## src/rtl/fde_sequencer.sv

```systemverilog
// rtl/fde_sequencer.sv - multi-cycle fetch/decode/execute/memory/writeback control sequencer
module fde_sequencer #(
  parameter int OP_W    = 4,
  parameter int TIMEOUT = 16,
  parameter int CNT_W   = 16
) (
  input  logic             clk,
  input  logic             reset,
  input  logic             en,
  input  logic [OP_W-1:0]  op,
  input  logic             immed_in,
  input  logic             flag_eq,
  input  logic             flag_lt,
  input  logic             flag_gt,
  input  logic             mem_ready,
  output logic             fetch,
  output logic             decode,
  output logic             execute,
  output logic             memory,
  output logic             writeback,
  output logic             mem_en,
  output logic             read_write,
  output logic             ir_en,
  output logic             pc_en,
  output logic             pc_sel,
  output logic             w_en,
  output logic             write_sel,
  output logic [OP_W-1:0]  alu_func,
  output logic             immed_sel,
  output logic             flag_en,
  output logic             busy,
  output logic             err,
  output logic [CNT_W-1:0] retired
);

  localparam int WAIT_W = $clog2(TIMEOUT);
  localparam logic [WAIT_W-1:0] WAIT_LAST = WAIT_W'(TIMEOUT - 1);

  localparam logic [OP_W-1:0] OP_JMP = OP_W'(0);
  localparam logic [OP_W-1:0] OP_ADD = OP_W'(1);
  localparam logic [OP_W-1:0] OP_LD  = OP_W'(8);
  localparam logic [OP_W-1:0] OP_ST  = OP_W'(9);
  localparam logic [OP_W-1:0] OP_MOV = OP_W'(10);
  localparam logic [OP_W-1:0] OP_BE  = OP_W'(11);
  localparam logic [OP_W-1:0] OP_BNE = OP_W'(12);
  localparam logic [OP_W-1:0] OP_BLT = OP_W'(13);
  localparam logic [OP_W-1:0] OP_BGT = OP_W'(14);
  localparam logic [OP_W-1:0] OP_CMP = OP_W'(15);
  localparam logic [OP_W-1:0] OP_MAX = OP_W'(15);

  typedef enum logic [2:0] {
    S_IDLE,
    S_FETCH,
    S_DECODE,
    S_EXECUTE,
    S_MEMORY,
    S_WRITEBACK,
    S_ERROR
  } state_t;

  state_t             r_state;
  state_t             w_next_state;
  logic [WAIT_W-1:0]  r_wait;
  logic [OP_W-1:0]    r_op_q;
  logic               r_imm_q;
  logic [CNT_W-1:0]   r_retired;

  logic               w_illegal;
  logic               w_timeout;
  logic               w_is_ld;
  logic               w_is_st;
  logic               w_writes_reg;
  logic               w_taken;

  // Codes above 4'hF only exist when the opcode field is wider than 4 bits.
  assign w_illegal    = (OP_W > 4) && (op > OP_MAX);
  assign w_timeout    = (r_wait == WAIT_LAST);
  assign w_is_ld      = (r_op_q == OP_LD);
  assign w_is_st      = (r_op_q == OP_ST);
  assign w_writes_reg = ((r_op_q >= OP_ADD) && (r_op_q <= OP_LD)) || (r_op_q == OP_MOV);
  assign retired      = r_retired;

  // Branch resolution from the flag register for the latched opcode.
  always_comb begin
    w_taken = 1'b0;
    case (r_op_q)
      OP_JMP:  w_taken = 1'b1;
      OP_BE:   w_taken = flag_eq;
      OP_BNE:  w_taken = ~flag_eq;
      OP_BLT:  w_taken = flag_lt;
      OP_BGT:  w_taken = flag_gt;
      default: w_taken = 1'b0;
    endcase
  end

  // State register.
  always_ff @(posedge clk or negedge reset) begin
    if (!reset) begin
      r_state <= S_IDLE;
    end else begin
      r_state <= w_next_state;
    end
  end

  // Memory wait counter: counts stalled cycles, cleared whenever the state changes.
  always_ff @(posedge clk or negedge reset) begin
    if (!reset) begin
      r_wait <= '0;
    end else if (w_next_state != r_state) begin
      r_wait <= '0;
    end else if ((r_state == S_FETCH) || (r_state == S_MEMORY)) begin
      r_wait <= r_wait + 1'b1;
    end
  end

  // Instruction fields are latched in DECODE so outputs never follow op directly.
  always_ff @(posedge clk or negedge reset) begin
    if (!reset) begin
      r_op_q  <= '0;
      r_imm_q <= 1'b0;
    end else if (r_state == S_DECODE) begin
      r_op_q  <= op;
      r_imm_q <= immed_in;
    end
  end

  // Retired-instruction counter, wraps naturally on overflow.
  always_ff @(posedge clk or negedge reset) begin
    if (!reset) begin
      r_retired <= '0;
    end else if (r_state == S_WRITEBACK) begin
      r_retired <= r_retired + 1'b1;
    end
  end

  // Next-state and control strobe decode.
  always_comb begin
    w_next_state = r_state;
    fetch        = 1'b0;
    decode       = 1'b0;
    execute      = 1'b0;
    memory       = 1'b0;
    writeback    = 1'b0;
    mem_en       = 1'b0;
    read_write   = 1'b1;
    ir_en        = 1'b0;
    pc_en        = 1'b0;
    pc_sel       = 1'b0;
    w_en         = 1'b0;
    write_sel    = 1'b0;
    alu_func     = '0;
    immed_sel    = 1'b0;
    flag_en      = 1'b0;
    busy         = 1'b0;
    err          = 1'b0;
    case (r_state)
      S_IDLE: begin
        if (en) w_next_state = S_FETCH;
      end
      S_FETCH: begin
        fetch  = 1'b1;
        mem_en = 1'b1;
        busy   = 1'b1;
        if (mem_ready) begin
          ir_en        = 1'b1;
          pc_en        = 1'b1;
          w_next_state = S_DECODE;
        end else if (w_timeout) begin
          w_next_state = S_ERROR;
        end
      end
      S_DECODE: begin
        decode       = 1'b1;
        busy         = 1'b1;
        w_next_state = w_illegal ? S_ERROR : S_EXECUTE;
      end
      S_EXECUTE: begin
        execute      = 1'b1;
        busy         = 1'b1;
        alu_func     = r_op_q;
        immed_sel    = r_imm_q;
        flag_en      = (r_op_q == OP_CMP);
        w_next_state = (w_is_ld || w_is_st) ? S_MEMORY : S_WRITEBACK;
      end
      S_MEMORY: begin
        memory     = 1'b1;
        mem_en     = 1'b1;
        busy       = 1'b1;
        alu_func   = r_op_q;
        read_write = ~w_is_st;
        if (mem_ready) begin
          w_next_state = S_WRITEBACK;
        end else if (w_timeout) begin
          w_next_state = S_ERROR;
        end
      end
      S_WRITEBACK: begin
        writeback    = 1'b1;
        busy         = 1'b1;
        alu_func     = r_op_q;
        w_en         = w_writes_reg;
        write_sel    = w_is_ld;
        pc_en        = w_taken;
        pc_sel       = w_taken;
        w_next_state = en ? S_FETCH : S_IDLE;
      end
      S_ERROR: begin
        err = 1'b1;
      end
      default: begin
        w_next_state = S_ERROR;
      end
    endcase
  end

endmodule
```

## config.mk

```make
export PLATFORM = ihp-sg13g2
export DESIGN_NAME = fde_sequencer
export DESIGN_NICKNAME = d
export VERILOG_FILES = /design/src/rtl/fde_sequencer.sv
export SDC_FILE = /design/constraint.sdc
export NUM_CORES = 1
export LEC_CHECK = 0
export ABC_AREA = 1
export BUFFER_PORTS_ARGS = -buffer_cell sg13g2_buf_2
export CORE_ASPECT_RATIO = 1.2
export CORE_MARGIN = 20
export CORE_UTILIZATION = 35
export CTS_CLUSTER_DIAMETER = 40
export DETAILED_ROUTE_END_ITERATION = 8
export PLACE_DENSITY_LB_ADDON = 0.3
export SLEW_MARGIN = 20
export SYNTH_ARGS = -nofsm -noshare
export SYNTH_HDL_FRONTEND = slang
export SYNTH_SLANG_ARGS = --single-unit
```

## constraint.sdc

```tcl
create_clock -name clk -period 1.2 [get_ports clk]
set_input_delay 0.12 -clock clk [delete_from_list [all_inputs] [get_ports clk]]
set_output_delay 0.12 -clock clk [all_outputs]
set_load 0.01 [all_outputs]
```

# After elaboration in Yosys (flattened, before gate mapping)
# Index checks and enable logic that the tools add are counted.
# word_totals
input_bits	12
mem_count	0
register_bits	28
out_inout_bits	36
wordCells	65
latchBits	0
rom_bits	0
mem_bits_rw	0
# op_classes
mul	0
n_bitwise	2
n_eq_ne	16
add_sub_neg	2
n_reduce_logical	10
n_lt_le_gt_ge	2
shift	0
muxes	28
div_mod_pow	0
# op_table
cell	count
$eq A4 B4 Y1 const B	9
$pmux W3 S7	1
$mux W1	18
$add A16 B1 Y16 const B	1
$mux W3	4
$mux W4	3
$eq A3 B3 Y1 const B	3
$eq A3 B2 Y1 const B	2
$pmux W1 S5	1
$reduce_or A5 Y1	1
$add A4 B1 Y4 const B	1
$ge A4 B1 Y1 const B	1
$le A4 B4 Y1 const B	1
$logic_not A4 Y1	1
$eq A3 B1 Y1 const B	1
$logic_not A3 Y1	1
$logic_or A1 B1 Y1	3
$ne A3 B3 Y1	1
$reduce_or A3 Y1	1
$not A1 Y1	2
$pmux W1 S2	1
$reduce_bool A2 Y1	1
$reduce_or A2 Y1	1
$logic_and A1 B1 Y1	1

# Longest topological paths before layout
# Gate-level depths: netlist of run 1.
# depth
ltp_word	6
mapped_depth	11
ltp_nobuf	11

# Least setup slack after synthesis of run 1
# No wires, ideal clock.
# synth_path
path_kind	flip-flop to flip-flop
startpoint	register r_state[2]
endpoint	register r_retired[8], in the netlist retired[8]
arrival_time_ps	1143
synth_period_minus_slack_ps	1267
stages_incl_launch_ff	11
slack_ps	-67
path_cell_list	dfrbpq_1 inv_4 nor2_2 inv_2 nor2_2 nand4_1 nor2_2 nand3_1 nor2b_2 nand2_2 xnor2_1
# synth_between
elab_chain_cells	1
# synth_lines
item	line_no	rtl
start: declaration	61	state_t r_state;
start signal: assignment	101	r_state <= w_next_state;
$eq A3 B3 Y1	131	end else if (r_state == S_WRITEBACK) begin
end signal: assignment	132	r_retired <= r_retired + 1'b1;
end: declaration	66	logic [CNT_W-1:0] r_retired;
# No other way between the ends.
# A chain may end at the register's enable or synchronous reset.

# Final worst setup path of run 1
# layout_path
startpoint	register r_state[2]
endpoint	output port pc_en
# layout_between
elab_chain_cells	2
# layout_lines
item	line_no	rtl
$eq A3 B3 Y1 / $eq A3 B1 Y1 (equally long branches)	156	case (r_state)
$pmux W1 S2 (*)	156	
end: declaration	24	output logic pc_en,
# Mark *: on every way between the ends. The rest lies on a longest branch, timed or not.

==> impl_metrics.tcl, run 1 <==
set metrics [dict create \
    antenna_cells 0 \
    final_design_area_no_fill_um2 3620 \
    syn_area_um2 2610 \
    num-nets-final 283 \
    dpl.hpwl_mm 4.48 \
    antenna_left 0 \
    crit_slowest_cell "sg13g2_dfrbpq_2" \
    cts.root.buffer_cell "sg13g2_buf_4" \
    tritoncts "done" \
    post-route-worst-setup-slack_ps -4.08 \
    start_util_pct 36.7 \
    number_of_global_route_vias_before_repair 1372 \
    status "complete, but fails checks" \
    route.vias.total 1389 \
    htreeDepth 2 \
    critical_register_to_register_path_startpoint "r_state[2]" \
    synthesis.nets 181 \
    yosys-top-cells-count "sg13g2_dfrbpq_1 (28), sg13g2_inv_1 (25), sg13g2_nor2_1 (23), sg13g2_nand2_1 (16), sg13g2_nor3_1 (11)" \
    syn_avg_cell_area_um2 15.4 \
    critPathCaptureType "output pin" \
    critical_path.startpoint_type "register" \
    antenna_found_initial 0 \
    worst_path_dominant_cell_family "buffers and inverters" \
    final_min_period_over_clock_period_pct 100 \
    number_of_max_fanout_violations_in_the_final_report 0 \
    wl_metal2_mm 3.31 \
    vdd_drop_max_v 0.00802 \
    placed_cell_area_um2 3270 \
    grt_setup_unrepaired "yes" \
    post-layout-total-power_mw 3.52 \
    cp.buffers_inverters 6 \
    clk_pin_slew_ps 50 \
    global_route.usage.total_pct 4.85 \
    timing.hold.worst_path_depth 3 \
    gpl.final_weighted_congestion 0.501 \
    insertion_delay_ps 200 \
    timing.max_cap.violations 0 \
    ys_top_cells_by_area "sg13g2_dfrbpq_1 (53%), sg13g2_nor2_1 (6.4%), sg13g2_xnor2_1 (5.6%), sg13g2_inv_1 (5.2%), sg13g2_nand2_1 (4.5%)" \
    worst_slew_margin_rel_pct 90.6 \
    violations_in_the_final_reports "setup timing" \
    ys_seq_area_share_pct 52.6 \
    drive_gt1_share_pct 35.3 \
    critical_path.reg2reg.endpoint "r_wait[2]" \
    whs_ps 79.1 \
    die-width_um 119 \
    multiInputGateArea_um2 1150 \
    slew_viol_final 0 \
    io-pin-count 48 \
    yosys.area.top_type_share_pct 52.6 \
    placementRows 24 \
    inserted_clock_buffers 5 \
    setup-violations-final 2 \
    firstDrtPassIters 4 \
    fin_skew_ps 5.75 \
    timing.final.crit_period_ps 1200 \
    timing.reg2reg.worst_path_depth 12 \
    min-delay-path-class "input pin to register" \
    clockBufferDepth 2 \
    fill_cells 411 \
    synthesis.instances 169 \
    fp.coreArea_um2 7100 \
    achievable-frequency_ghz 0.831 \
    routed_via_density 5.11 \
    number_of_drc_violations_after_detailed_routing_iteration_0 58 \
    grt_overflow_total 0 \
    die_y_um 135 \
    most_instantiated_library_cell_after_synthesis "sg13g2_dfrbpq_1" \
    share_clk_of_total_power_pct 10.7 \
    netSwitchingPower_mw 1.09 \
    numPortBuffers 47 \
    yosys_register_bits 28 \
    crit_arrival_ps 1080 \
    hold_viol 0 \
    holdCritStartpoint "op[3]" \
    final-seq-area_um2 1380 \
    netlist.top_cell.by_area "sg13g2_dfrbpq_1" \
    route.final.wire_length_mm 5.70 \
    grt_pass1_wl_mm 8.52 \
    drc 0 \
    ff2ff_setup_slack_ps -4 \
    yosys_warnings 1 \
    synth.lib_cells_used.distinct 25 \
    detailroute.wirelength.metal3_mm 2.34 \
    num_tap_cells 0 \
    largest_net_degree_at_the_start_of_global_routing 9 \
    timing.critical_path.slowest_cell_delay_ps 200 \
    timing.critical_path.fanout_max 3 \
    power_switching_share_pct 31.0 \
    floorplan.die_area_um2 16000 \
    cts_sinks 28 \
    crit_chain "buf_1 > nor2_1 > inv_1 > nor2_2 > inv_2 > nor2_1 > inv_1 > buf_1 > nand2b_1 > buf_2" \
    routed_wire_length_per_instance_um 21.0 \
    synthFlopType "sg13g2_dfrbpq_1" \
    setup_slack_placement_ps -67.0 \
    syn_to_final_growth_pct 39.0 \
    cp_data_required_time_ps 1080 \
    postCtsHoldBufs 0 \
    combPwrFrac_pct 41.1 \
    cell_internal_pwr_mw 2.43 \
    worst_hold_path.endpoint "r_op_q[3]" \
    metal4RoutedLength_um 48 \
    static_power_due_to_leakage_nw 238 \
    worstMarginPinSlew_ps 235 \
    power_per_cell_area_nw_per_um2 973 \
    share_seq_of_total_power_pct 48.3 \
    setup.worst_path.class "register to output pin" \
]
[power groups by stage]
| stage | Clock, mW | Combinational (mW) | Sequential (mW) |
|---|---|---|---|
| 4_1_cts | 0.388 | 1.25 | 1.70 |
| 5_1_grt | 0.417 | 1.61 | 1.72 |
| 6_report | 0.376 | 1.45 | 1.70 |
| 3_5_place_dp | 0 | 1.20 | 1.71 |
| 3_3_place_gp | 0 | 1.19 | 1.71 |
| 2_1_floorplan | 0 | 0.619 | 1.73 |
[worst min-delay path: cells and delay by family]
family,cells,cell delay (ps)
AO/OA/AOI/OAI,1,40
buffers and inverters,1,60
AND/OR/NAND/NOR,1,30
[metrics by stage]
step                      std cells  TNS [ps]  utilization [%]
after floorplan                 169     -55.1                -
after global placement          248         0             46.1
after detailed placement        248      -109             46.1
after CTS                       262     -5.68             48.5
after global routing            272     -1250             51.0
final                           272     -5.12             51.0
[flip-flops by register name (all words and copies together) (netlist names)]
name     cells
r_imm_q      1
r_op_q       4
r_state      3
r_wait       4
retired     16
[layout by cell type, fill, tap and decap left out, drive strengths merged, types with 8 or more instances in the layout]
master  Yosys  routed
nor3       12      12
buf         1     104
a21oi       8       8
nand2      17      17
inv        28      28
nand3       9       9
o21ai       9       9
nor2       26      26
xnor2      10      10
dfrbpq     28      28
[logic make-up after synthesis]
| logic type | count (synthesis) | synth area share (%) |
|---|---|---|
| muxes | 1 | 0.696 |
| DFF | 28 | 52.6 |
| AOI/OAI and AO/OA | 20 | 7.31 |
| xor gates and xnor gates | 13 | 7.24 |
| and+or+nand+nor | 78 | 25.7 |
| buffers and inverters | 29 | 6.47 |
[worst max path at each step]
stage	startpoint	cells after the start	end	slack (ps)
final	r_state[2]	10	pc_en	-4
after global routing	r_state[2]	10	retired[8]	-110
after detailed placement	retired[1]	9	retired[14]	-70
after CTS	r_state[2]	10	retired[14]	-6
after floorplan	r_state[2]	10	retired[8]	-50
after global placement	retired[3]	9	retired[14]	20
[layout make-up]
| type | count | share of cell area (%) |
|---|---|---|
| multi-input combinational | 112 | 31.8 |
| inverter | 28 | 4.66 |
| timing repair buffer | 96 | 22.8 |
| clock buffer | 8 | 2.60 |
| sequential | 28 | 38.1 |
[what timing repair did]
| action | in CTS | in global routing |
|---|---|---|
| hold endpoints to repair | 0 | 0 |
| pin swaps | 2 | 7 |
| setup endpoints to repair | 12 | 23 |
| gates resized for setup | 9 | 25 |
| setup buffers | 6 | 10 |
[layer usage]
metal   up-vias  track usage, %  share of wire, %
Metal1      779               -                 -
Metal2      604            12.8                58
Metal3        6            7.35                41
Metal4        0               0              0.84
Metal5        -               0                 0
(Power assumes the default switching activity.)
==> run 2: changes to the inputs <==
--- a/config.mk
+++ b/config.mk
@@ -12,6 +12,7 @@
 export CORE_UTILIZATION = 35
 export CTS_CLUSTER_DIAMETER = 40
 export DETAILED_ROUTE_END_ITERATION = 8
+export MAX_ROUTING_LAYER = Metal4
 export PLACE_DENSITY_LB_ADDON = 0.3
 export SLEW_MARGIN = 20
 export SYNTH_ARGS = -nofsm -noshare
==> impl_metrics.tcl, run 2 (same netlist as run 1, synthesis figures left out) <==
set metrics [dict create \
    status "complete, but fails checks" \
    violations_in_the_final_reports "setup timing" \
    start_util_pct 36.7 \
    metal4RoutedLength_um 37 \
    placed_cell_area_um2 3270 \
    static_power_due_to_leakage_nw 238 \
    cts.root.buffer_cell "sg13g2_buf_4" \
    setup.worst_path.class "register to output pin" \
    setup-violations-final 2 \
    slew_viol_final 0 \
    fp.coreArea_um2 7100 \
    crit_slowest_cell "sg13g2_dfrbpq_2" \
    clockBufferDepth 2 \
    post-route-worst-setup-slack_ps -12.2 \
    htreeDepth 2 \
    layout_common_cells "sg13g2_buf_2 (54), sg13g2_buf_1 (41), sg13g2_dfrbpq_1 (24)" \
    antenna_cells 0 \
    tritoncts "done" \
    syn_to_final_growth_pct 38.6 \
    route.final.wire_length_mm 5.71 \
    die_y_um 135 \
    antenna_found_initial 0 \
    worst_slew_margin_rel_pct 90.6 \
    timing.final.crit_period_ps 1210 \
    crit_arrival_ps 1090 \
    grt_pass1_wl_mm 8.54 \
    final_design_area_no_fill_um2 3610 \
    crit_chain "buf_1 > nor2_2 > inv_1 > buf_2 > nor2_2 > buf_2 > inv_1 > nor4_2 > buf_2" \
    setup_slack_placement_ps -67.0 \
    largest_net_degree_at_the_start_of_global_routing 9 \
    placementRows 24 \
    whs_ps 78.4 \
    cp_data_required_time_ps 1080 \
    die-width_um 119 \
    fin_skew_ps 6.23 \
    finish.utilization_pct 50.9 \
    number_of_global_route_vias_before_repair 1373 \
    critical-path-top-cell-by-count "sg13g2_buf_2" \
    layout.cells.most_common "sg13g2_buf_2" \
    final_min_period_over_clock_period_pct 101 \
    antenna_left 0 \
    io-pin-count 48 \
    dpl.hpwl_mm 4.48 \
    route.vias.total 1393 \
    hold_viol 0 \
    critical_path.startpoint_type "register" \
    number_of_max_fanout_violations_in_the_final_report 0 \
    firstDrtPassIters 4 \
    floorplan.die_area_um2 16000 \
    drc 0 \
    achievable-frequency_ghz 0.825 \
    vdd_drop_max_v 0.0115 \
    insertion_delay_ps 200 \
    placed_cells_incl_taps 248 \
    global_route.usage.total_pct 6.80 \
    critPathCaptureType "output pin" \
    grt_overflow_total 0 \
    detailroute.wirelength.metal3_mm 2.35 \
    largest_register_ffs 16 \
    timing.max_cap.violations 0 \
    wl_metal2_mm 3.32 \
    worstMarginPinSlew_ps 236 \
    num-nets-final 282 \
    routed_via_density 5.14 \
    drive_gt1_share_pct 34.7 \
    number_of_drc_violations_after_detailed_routing_iteration_0 51 \
    routed_wire_length_per_instance_um 21.1 \
    clk_pin_slew_ps 50 \
    min-delay-path-class "input pin to register" \
    grt_setup_unrepaired "yes" \
    gpl.final_weighted_congestion 0.621 \
    inserted_clock_buffers 5 \
    numPortBuffers 47 \
    timing.critical_path.fanout_max 3 \
    cell_count_final_fillers_out 271 \
    num_tap_cells 0 \
    power_per_cell_area_nw_per_um2 973 \
    timing.critical_path.slowest_cell_delay_ps 200 \
    cts_sinks 28 \
]
run 2: area by class of cell:
type                       count  area [µm²]
clock buffer                   8        94.3
fill                         415        3490
inverter                      28         167
multi-input combinational    112        1150
sequential                    28        1380
timing repair buffer          95         818
run 2: worst max-delay path: cells and delay by family, from the launching register on:
| kind | cells | cell delay (ps) |
|---|---|---|
| simple gates | 3 | 220 |
| flops | 1 | 200 |
| buf+inv | 6 | 480 |
run 2: routing by layer:
layer / vias to the layer above / share of wire [%] / track usage, %
Metal1: 773 / - / -
Metal2: 607 / 58 / 12.9
Metal3: 13 / 41 / 7.35
Metal4: 0 / 0.65 / 0
Metal5: - / 0 / -
run 2: path summary, 6_finish.rpt:
check | startpoint | endpoint | slack (ps) | cells past startpoint
worst min register to register | retired[15] | retired[15] | 280 | 1
worst max register to register | r_state[2] | r_wait[2] | 0 | 12
min in group asynchronous | reset | retired[10] | 180 | 1
max in group asynchronous | reset | retired[3] | 740 | 2
worst min-delay path | op[3] | r_op_q[3] | 80 | 3
worst max-delay path | r_state[2] | flag_en | -10 | 9
run 2: timing repair:
item,CTS,global route
pin swaps,2,7
cloned,0,0
hold buffers,0,0
gates resized for setup,9,23
setup endpoints to repair,12,23
setup buffers,6,9
run 2: power by group:
part	switching (mW)	internal, mW
Combinational	0.793	0.645
Clock	0.193	0.182
Sequential	0.107	1.59
Total	1.09	2.42
run 2: through the flow:
step                      TNS, ps  power [mW]
after CTS                   -5.68        3.33
after global placement          0        2.89
after floorplan             -55.1        2.35
after global routing        -1270        3.73
final                       -16.9        3.51
after detailed placement     -109        2.91
==> run 3: changes to the inputs <==
--- a/config.mk
+++ b/config.mk
@@ -14,6 +14,7 @@
 export DETAILED_ROUTE_END_ITERATION = 8
 export MAX_ROUTING_LAYER = Metal4
 export PLACE_DENSITY_LB_ADDON = 0.3
+export REMOVE_ABC_BUFFERS = 1
 export SLEW_MARGIN = 20
 export SYNTH_ARGS = -nofsm -noshare
 export SYNTH_HDL_FRONTEND = slang
==> constraint.sdc (replaced) <==
create_clock -name clk -period 1.54 [get_ports clk]
set_input_delay 0.154 -clock clk [delete_from_list [all_inputs] [get_ports clk]]
set_output_delay 0.154 -clock clk [all_outputs]
set_load 0.01 [all_outputs]
==> impl_metrics.tcl, run 3 (same netlist as run 1, synthesis figures left out) <==
set metrics [dict create \
    status "finished, final reports clean" \
    timing.hold.worst_path_depth 3 \
    fill_cells 451 \
    worstMarginPinSlew_ps 246 \
    vdd_drop_max_v 0.00328 \
    critical_path_depth 8 \
    drive_gt1_share_pct 27.0 \
    metal4RoutedLength_um 57 \
    wl_metal2_mm 2.68 \
    slew_viol_final 0 \
    hold_viol 0 \
    antenna_cells 0 \
    tritoncts "done" \
    floorplan.die_area_um2 16000 \
    critical_path.startpoint "retired[1]" \
    fin_skew_ps 5.22 \
    number_of_drc_violations_after_detailed_routing_iteration_0 47 \
    achievable-frequency_ghz 0.736 \
    clk_pin_slew_ps 50 \
    clockBufferDepth 2 \
    timing.critical_path.slowest_cell_delay_ps 240 \
    post-route-worst-setup-slack_ps 180 \
    gpl.final_weighted_congestion 0.656 \
    route.final.wire_length_mm 5.00 \
    start_util_pct 36.7 \
    route.vias.total 1221 \
    routed_via_density 5.40 \
    numPortBuffers 47 \
    routed_wire_length_per_instance_um 22.1 \
    antenna_found_initial 0 \
    number_of_global_route_vias_before_repair 1202 \
    placementRows 24 \
    static_power_due_to_leakage_nw 259 \
    critical_register_to_register_path_startpoint "retired[1]" \
    timing.max_cap.violations 0 \
    die-width_um 119 \
    postCtsHoldBufs 0 \
    timing.final.crit_period_ps 1360 \
    setup_slack_placement_ps 184 \
    firstDrtPassIters 4 \
    detailroute.wirelength.metal3_mm 2.26 \
    min-delay-path-class "input pin to register" \
    global_route.usage.total_pct 6.27 \
    num-nets-final 240 \
    drc 0 \
    worst_slew_margin_rel_pct 90.2 \
    syn_to_final_growth_pct 20.5 \
    htreeDepth 2 \
    timing.critical_path.fanout_max 5 \
    grt_setup_unrepaired "no" \
    antenna_left 0 \
    holdCritStartpoint "op[0]" \
    insertion_delay_ps 190 \
    number_of_gates_resized_after_cts 0 \
    critPathCaptureType "register" \
    cts_sinks 28 \
    critical_path.startpoint_type "register" \
    buffers_inserted_during_post_cts_setup_optimization 0 \
    top_signal_layer_used "Metal4" \
    power_per_cell_area_nw_per_um2 766 \
    largest_register_ffs 16 \
    ff2ff_setup_slack_ps 180 \
    io-pin-count 48 \
    fp.coreArea_um2 7100 \
    timing.reg2reg.worst_path_depth 8 \
    total_negative_slack_for_setup_checks_ps 0 \
    inserted_clock_buffers 5 \
    die_y_um 135 \
    worst_path_dominant_cell_family "simple AND/OR/NAND/NOR gates" \
    cts.root.buffer_cell "sg13g2_buf_4" \
    layout.cells.most_common "sg13g2_buf_2" \
    largest_net_degree_at_the_start_of_global_routing 9 \
    cp_data_required_time_ps 1620 \
    grt_pass1_wl_mm 7.67 \
    number_of_max_fanout_violations_in_the_final_report 0 \
    grt_overflow_total 0 \
    setup-violations-final 0 \
    num_tap_cells 0 \
    crit_arrival_ps 1440 \
    crit_slowest_cell "sg13g2_dfrbpq_1" \
    crit_chain "nand2_1 > nor3_1 > nand4_1 > nor3_1 > nand4_1 > nor3_2 > nand3_1 > nand2_1" \
    final_min_period_over_clock_period_pct 88.3 \
    cp.buffers_inverters 0 \
    setup.worst_path.class "register to register" \
    dpl.hpwl_mm 4.13 \
    layout_common_cells "sg13g2_buf_2 (47), sg13g2_dfrbpq_1 (28), sg13g2_inv_1 (25)" \
]
## run 3: cell count changes in the layout (fill, tap and decap cells not counted), moves of 3 or more
cell             before  now
sg13g2_nor3_1         6   11
sg13g2_inv_1         22   25
sg13g2_nor2_1        17   23
sg13g2_dfrbpq_1      24   28
sg13g2_dfrbpq_2       4    0
sg13g2_buf_1         41    6
sg13g2_inv_2          5    2
sg13g2_buf_2         54   47
sg13g2_nor2_2         9    3
sg13g2_nor3_2         6    1
## run 3: path summary, 6_finish.rpt
| path | to |
|---|---|
| worst max register to register | retired[14] |
| max in group asynchronous | r_wait[2] |
| worst min register to register | retired[15] |
| min in group asynchronous | retired[4] |
| worst max-delay path | retired[14] |
| worst min-delay path | r_op_q[0] |
## run 3: through the flow
step           utilization, %  cell area (µm²)  instances  power (mW)  hold slack, ps
6_report                 44.3             3140        226        2.41             120
4_1_cts                  44.3             3140        226        2.43             111
2_1_floorplan               -             2600        168        1.83             251
3_5_place_dp             43.3             3070        221        2.17             273
5_1_grt                  44.3             3140        226        2.56             118
3_3_place_gp             43.3             3070        221        2.17             274
## run 3: cell type report
type / instances / area [µm²] / share of cell area, %
Clock buffer: 5 / 72.6 / 2.31
Timing Repair Buffer: 53 / 470 / 15.0
Inverter: 28 / 161 / 5.14
Multi-Input combinational cell: 112 / 1070 / 33.9
Sequential cell: 28 / 1370 / 43.6
## run 3: worst min-delay path: stages
cell            delay, ps
sg13g2_buf_2           60
sg13g2_nand2_1         40
sg13g2_o21ai_1         40
## run 3: layer usage
metal	global-route usage [%]	vias to the layer above
Metal5	-	-
Metal1	-	682
Metal3	7.50	20
Metal4	0	0
Metal2	10.9	519
## run 3: report_power, final
group          internal (mW)  switching, mW
Clock                  0.120          0.142
Sequential              1.23          0.117
Combinational          0.323          0.471
Total                   1.68          0.729
